**config.mk**
```make
export PLATFORM = asap7
export DESIGN_NAME = pp_serializer
export DESIGN_NICKNAME = d
export VERILOG_FILES = /design/src/rtl/pp_pkg.sv /design/src/rtl/pp_column_mux.sv /design/src/rtl/pp_serializer.sv
export SDC_FILE = /design/constraint.sdc
export NUM_CORES = 1
export LEC_CHECK = 0
export ABC_CLOCK_PERIOD_IN_PS = 260
export BUFFER_PORTS_ARGS = -buffer_cell BUFx2_ASAP7_75t_R
export CAP_MARGIN = 5
export CORE_UTILIZATION = 37
export CORNER = BC
export CTS_CLUSTER_DIAMETER = 25
export CTS_CLUSTER_SIZE = 25
export DETAILED_ROUTE_END_ITERATION = 16
export SETUP_SLACK_MARGIN = 15.0
export SKIP_CTS_REPAIR_TIMING = 1
export SYNTH_ARGS = -nofsm -noshare
export SYNTH_HDL_FRONTEND = slang
export SYNTH_SLANG_ARGS = --single-unit
```
**constraint.sdc**
```tcl
# times in ps, capacitances in fF
create_clock -name clk -period 260 [get_ports clk]
set_input_delay 39 -clock clk [delete_from_list [all_inputs] [get_ports clk]]
set_output_delay 39 -clock clk [all_outputs]
set_load 0.5 [all_outputs]
```
**src/rtl/pp_pkg.sv**
```systemverilog
// Shared types and column-geometry helpers for the partial-product serializer.
// The geometry functions take the operand width so one package serves any W.
package pp_pkg;

  localparam int W_DEFAULT = 8;
  localparam int NCOL      = 2 * W_DEFAULT - 1;

  typedef enum logic [1:0] {
    IDLE  = 2'd0,
    SHIFT = 2'd1,
    DONE  = 2'd2
  } state_t;

  // Number of partial products landing in column k: min(k+1, 2w-1-k).
  function automatic int col_height(input int k, input int w);
    int lo;
    int hi;
    lo = k + 1;
    hi = 2 * w - 1 - k;
    return (lo < hi) ? lo : hi;
  endfunction

  // Smallest multiplicand bit index i that contributes to column k.
  function automatic int col_base(input int k, input int w);
    return (k - w + 1 > 0) ? (k - w + 1) : 0;
  endfunction

endpackage

```
**src/rtl/pp_column_mux.sv**
```systemverilog
// One serial column source: selects a_q[i] & b_q[j] for the pair due this SHIFT cycle.
// Short columns are right-aligned in time so every column completes on the last SHIFT cycle.
module pp_column_mux
  import pp_pkg::*;
#(
  parameter int W  = 8,
  parameter int K  = 0,
  parameter int CW = 3
) (
  input  logic          en,
  input  logic [W-1:0]  a_q,
  input  logic [W-1:0]  b_q,
  input  logic [CW-1:0] cnt,
  output logic          ser_bit
);

  localparam int H    = col_height(K, W);
  localparam int BASE = col_base(K, W);
  localparam int OFF  = W - H;

  logic [H-1:0] hits;

  // Pair p is emitted when cnt == OFF + p; earlier cycles shift leading zeros.
  for (genvar p = 0; p < H; p++) begin : g_pair
    assign hits[p] = a_q[BASE + p] & b_q[K - BASE - p] & (cnt == CW'(OFF + p));
  end

  assign ser_bit = en & (|hits);

endmodule

```
**src/rtl/pp_serializer.sv**
```systemverilog
// Operand-pair to column-serial partial-product feeder for the multiplier compressor.
// Handshake: a pair transfers on a rising clk edge where in_valid && in_ready are both high.
module pp_serializer
  import pp_pkg::*;
#(
  parameter int W = W_DEFAULT
) (
  input  logic           clk,
  input  logic           rst,
  input  logic           in_valid,
  output logic           in_ready,
  input  logic [W-1:0]   a,
  input  logic [W-1:0]   b,
  output logic [2*W-2:0] ser,
  output logic           busy,
  output logic           done,
  output logic [1:0]     state_dbg
);

  localparam int NC = 2 * W - 1;
  localparam int CW = (W > 1) ? $clog2(W) : 1;

  state_t        state;
  state_t        state_nx;
  logic [CW-1:0] cnt;
  logic [CW-1:0] cnt_nx;
  logic [W-1:0]  a_q;
  logic [W-1:0]  b_q;
  logic [W-1:0]  a_nx;
  logic [W-1:0]  b_nx;

  always_ff @(posedge clk) begin
    if (rst) begin
      state <= IDLE;
      cnt   <= '0;
      a_q   <= '0;
      b_q   <= '0;
    end else begin
      state <= state_nx;
      cnt   <= cnt_nx;
      a_q   <= a_nx;
      b_q   <= b_nx;
    end
  end

  always_comb begin
    state_nx = state;
    cnt_nx   = cnt;
    a_nx     = a_q;
    b_nx     = b_q;
    case (state)
      IDLE: begin
        if (in_valid) begin
          a_nx     = a;
          b_nx     = b;
          cnt_nx   = '0;
          state_nx = SHIFT;
        end
      end
      SHIFT: begin
        cnt_nx = cnt + 1'b1;
        if (cnt == CW'(W - 1)) begin
          state_nx = DONE;
        end
      end
      DONE: begin
        state_nx = IDLE;
      end
      default: begin
        state_nx = IDLE;
      end
    endcase
  end

  // in_ready is forced low during reset so no pair is lost to the reset edge.
  assign in_ready  = (state == IDLE) && !rst;
  assign busy      = (state == SHIFT);
  assign done      = (state == DONE);
  assign state_dbg = state;

  for (genvar k = 0; k < NC; k++) begin : g_col
    pp_column_mux #(
      .W (W),
      .K (k),
      .CW(CW)
    ) u_col (
      .en     (busy),
      .a_q    (a_q),
      .b_q    (b_q),
      .cnt    (cnt),
      .ser_bit(ser[k])
    );
  end

endmodule
```
==> results_dict.tcl <==
set metrics [dict create \
    status "finished, final reports clean" \
    core_um2 61.7 \
    crit_slowest_cell "DFFHQNx2" \
    most-common-layout-cells "BUFx2, BUFx3, NAND2x1, DFFHQNx1, OA211x2" \
    hold_viol 0 \
    nFillCells 337 \
    place_congestion 0.539 \
    post-route-min-period_ps 249 \
    final_common_cell "BUFx2" \
    syn-num-nets 210 \
    n_antenna_cell 0 \
    syn2layout_area_growth_pct 13.6 \
    die_area_um2 98.6 \
    root_buffer "BUFx2" \
    rsz0062_at_grt "yes" \
    drive_gt1_share_pct 50.0 \
    whs_ps 12.1 \
    seqPwrFrac_pct 59.4 \
    max-cap-violations 0 \
    setup-tns-final_ps 0 \
    clkTransAtPathRegs_ps 25 \
    dr_wl_m3_um 228 \
    grt_start_max_net_pins 34 \
    syn_avg_cell_area_um2 0.122 \
    cts_buffers 3 \
    cts_sinks 21 \
    stdcell_area_um2 26.4 \
    htree_levels 1 \
    drc 0 \
    dr_wl_m4_um 57 \
    crit_fanout 6 \
    p_leak_nw 16.9 \
    fin_util_pct 42.8 \
    start_util_pct 37.7 \
    reg2regPathDepth 5 \
    ys_seq_area_share_pct 26.3 \
    slowest_delay_ps 56 \
    clkPwrFrac_pct 22.5 \
    max_slew.worst_pin.slew_ps 79.5 \
    intPower_uw 176 \
    dpl-instance-area_um2 25.2 \
    dpl.hpwl_um 362 \
    switching_share_pct 30.8 \
    p_comb_share_pct 18.1 \
    wl_per_cell_um 1.90 \
    gr-total-overflow 0 \
    worstSetupStartpointType "flip-flop" \
    dr.pass1.iters 4 \
    final_nets 230 \
    setup_viol 0 \
    dieWidth_um 9.93 \
    grt_pass1_vias 1724 \
    wirelength_m2_um 207 \
    syn_inst 191 \
    slew_headroom_pct 75.1 \
    ys_warn_count 1 \
    ant_nets 0 \
    cp_cell_sequence "BUFx6f -> OR4x1 -> OR2x2 -> OA211x2 -> AOI21x1 -> BUFx3" \
    cp.required_ps 221 \
    synthesis.area_um2 23.3 \
    tritoncts "built" \
    clk_latency_ps 34 \
    fin_crit_sh_pct 95.9 \
    irDropWorstVdd_uv 1960 \
    arrival_ps 210 \
    hold_class "in -> reg" \
    synth_seq_cells 21 \
    die_y_um 9.93 \
    path_class "reg -> out" \
    vias_per_cell 7.17 \
    wirelength_um 509 \
    num_rows 29 \
    slew_viol_final 0 \
    multi_input_area_um2 13.6 \
    r2r_setup_slack_ps 88 \
    hold_depth 2 \
    dr_total_vias 1922 \
    clockBufferDepth 2 \
    power.total_uw 254 \
    grt_first_pass_wirelength_um 782 \
    endpoint_kind "output port" \
    regArea_um2 6.17 \
    power_density_nw_per_um2 9610 \
    fmax_mhz 4010 \
    skew_ps 2.28 \
    grt.total_usage_pct 6.08 \
    drtIter0Drc 67 \
    switchingPower_uw 78.2 \
    io_buffers 38 \
    top_level_ports 39 \
    synth_cell_types 27 \
]
[flip-flops by register name (all words and copies together), names as in the netlist]
| name | flops |
|---|---|
| a_q | 8 |
| b_q | 8 |
| cnt | 3 |
| state_dbg | 2 |
[final cells by class]
class,count,share of cell area [%]
multi-input combinational,122,51.5
sequential,21,23.3
timing repair buffer,52,15.7
tap,58,6.39
inverter,11,2.04
clock buffer,4,1.10
[stage by stage]
stage,std cells,worst slack (ps)
2_1_floorplan,191,58.4
3_3_place_gp,256,37.0
3_5_place_dp,256,36.1
4_1_cts,260,-5.25
5_1_grt,268,7.12
6_report,268,10.8
[power groups by stage]
stage	clock network (mW)	registers (mW)	logic, mW
after floorplan	0	0.142	0.0482
after global routing	0.0612	0.152	0.0483
after global placement	0	0.156	0.0432
final	0.0572	0.151	0.0459
after detailed placement	0	0.155	0.0433
after CTS	0.0583	0.151	0.0435
[critical path: cells and delay by family, from the launching register on]
kind / cells / cell delay, ps
compound gates: 2 / 34
simple gates: 2 / 51
buf+inv: 2 / 33
flops: 1 / 56
[per-layer routing]
layer / part of all wire, % / track usage [%]
M2: 41 / 14.6
M3: 45 / 10.9
M4: 11 / 2.27
M5: 3.1 / 1.90
M6: 0 / 0
M7: 0 / 0
[cell usage after synthesis (all sizes together)]
master,count,area [um2]
AND4,4,0.408
OA22,2,0.292
OA211,17,1.98
AOI211,1,0.175
OA31,2,0.437
OAI22,8,1.17
OR3,12,1.05
BUF,37,3.05
AND2,3,0.262
OR2,5,0.437
OA21,4,0.408
DFFHQN,21,6.12
NOR2,3,0.262
OR5,8,0.933
NAND2,18,1.57
OA222,6,1.05
AOI21,8,0.933
OR4,15,1.53
AND3,2,0.175
AO21,2,0.175
NAND3,1,0.160
INV,11,0.539
NOR3,1,0.160
[kinds of logic (layout without fill, tap and decap cells)]
kind of cell / count (synthesis) / in the layout / share of synthesized area, %
buffers and inverters: 48 / 67 / 15.4
DFF: 21 / 21 / 26.3
and+or+nand+nor: 72 / 72 / 29.9
AOI/OAI and AO/OA: 50 / 50 / 28.4
[worst paths after layout]
check                from  endpoint
max                cnt[0]    ser[4]
min                   rst    cnt[1]
max reg2reg  state_dbg[0]    a_q[0]
min reg2reg        a_q[7]    a_q[7]
Power figures use the tool's default switching activity.
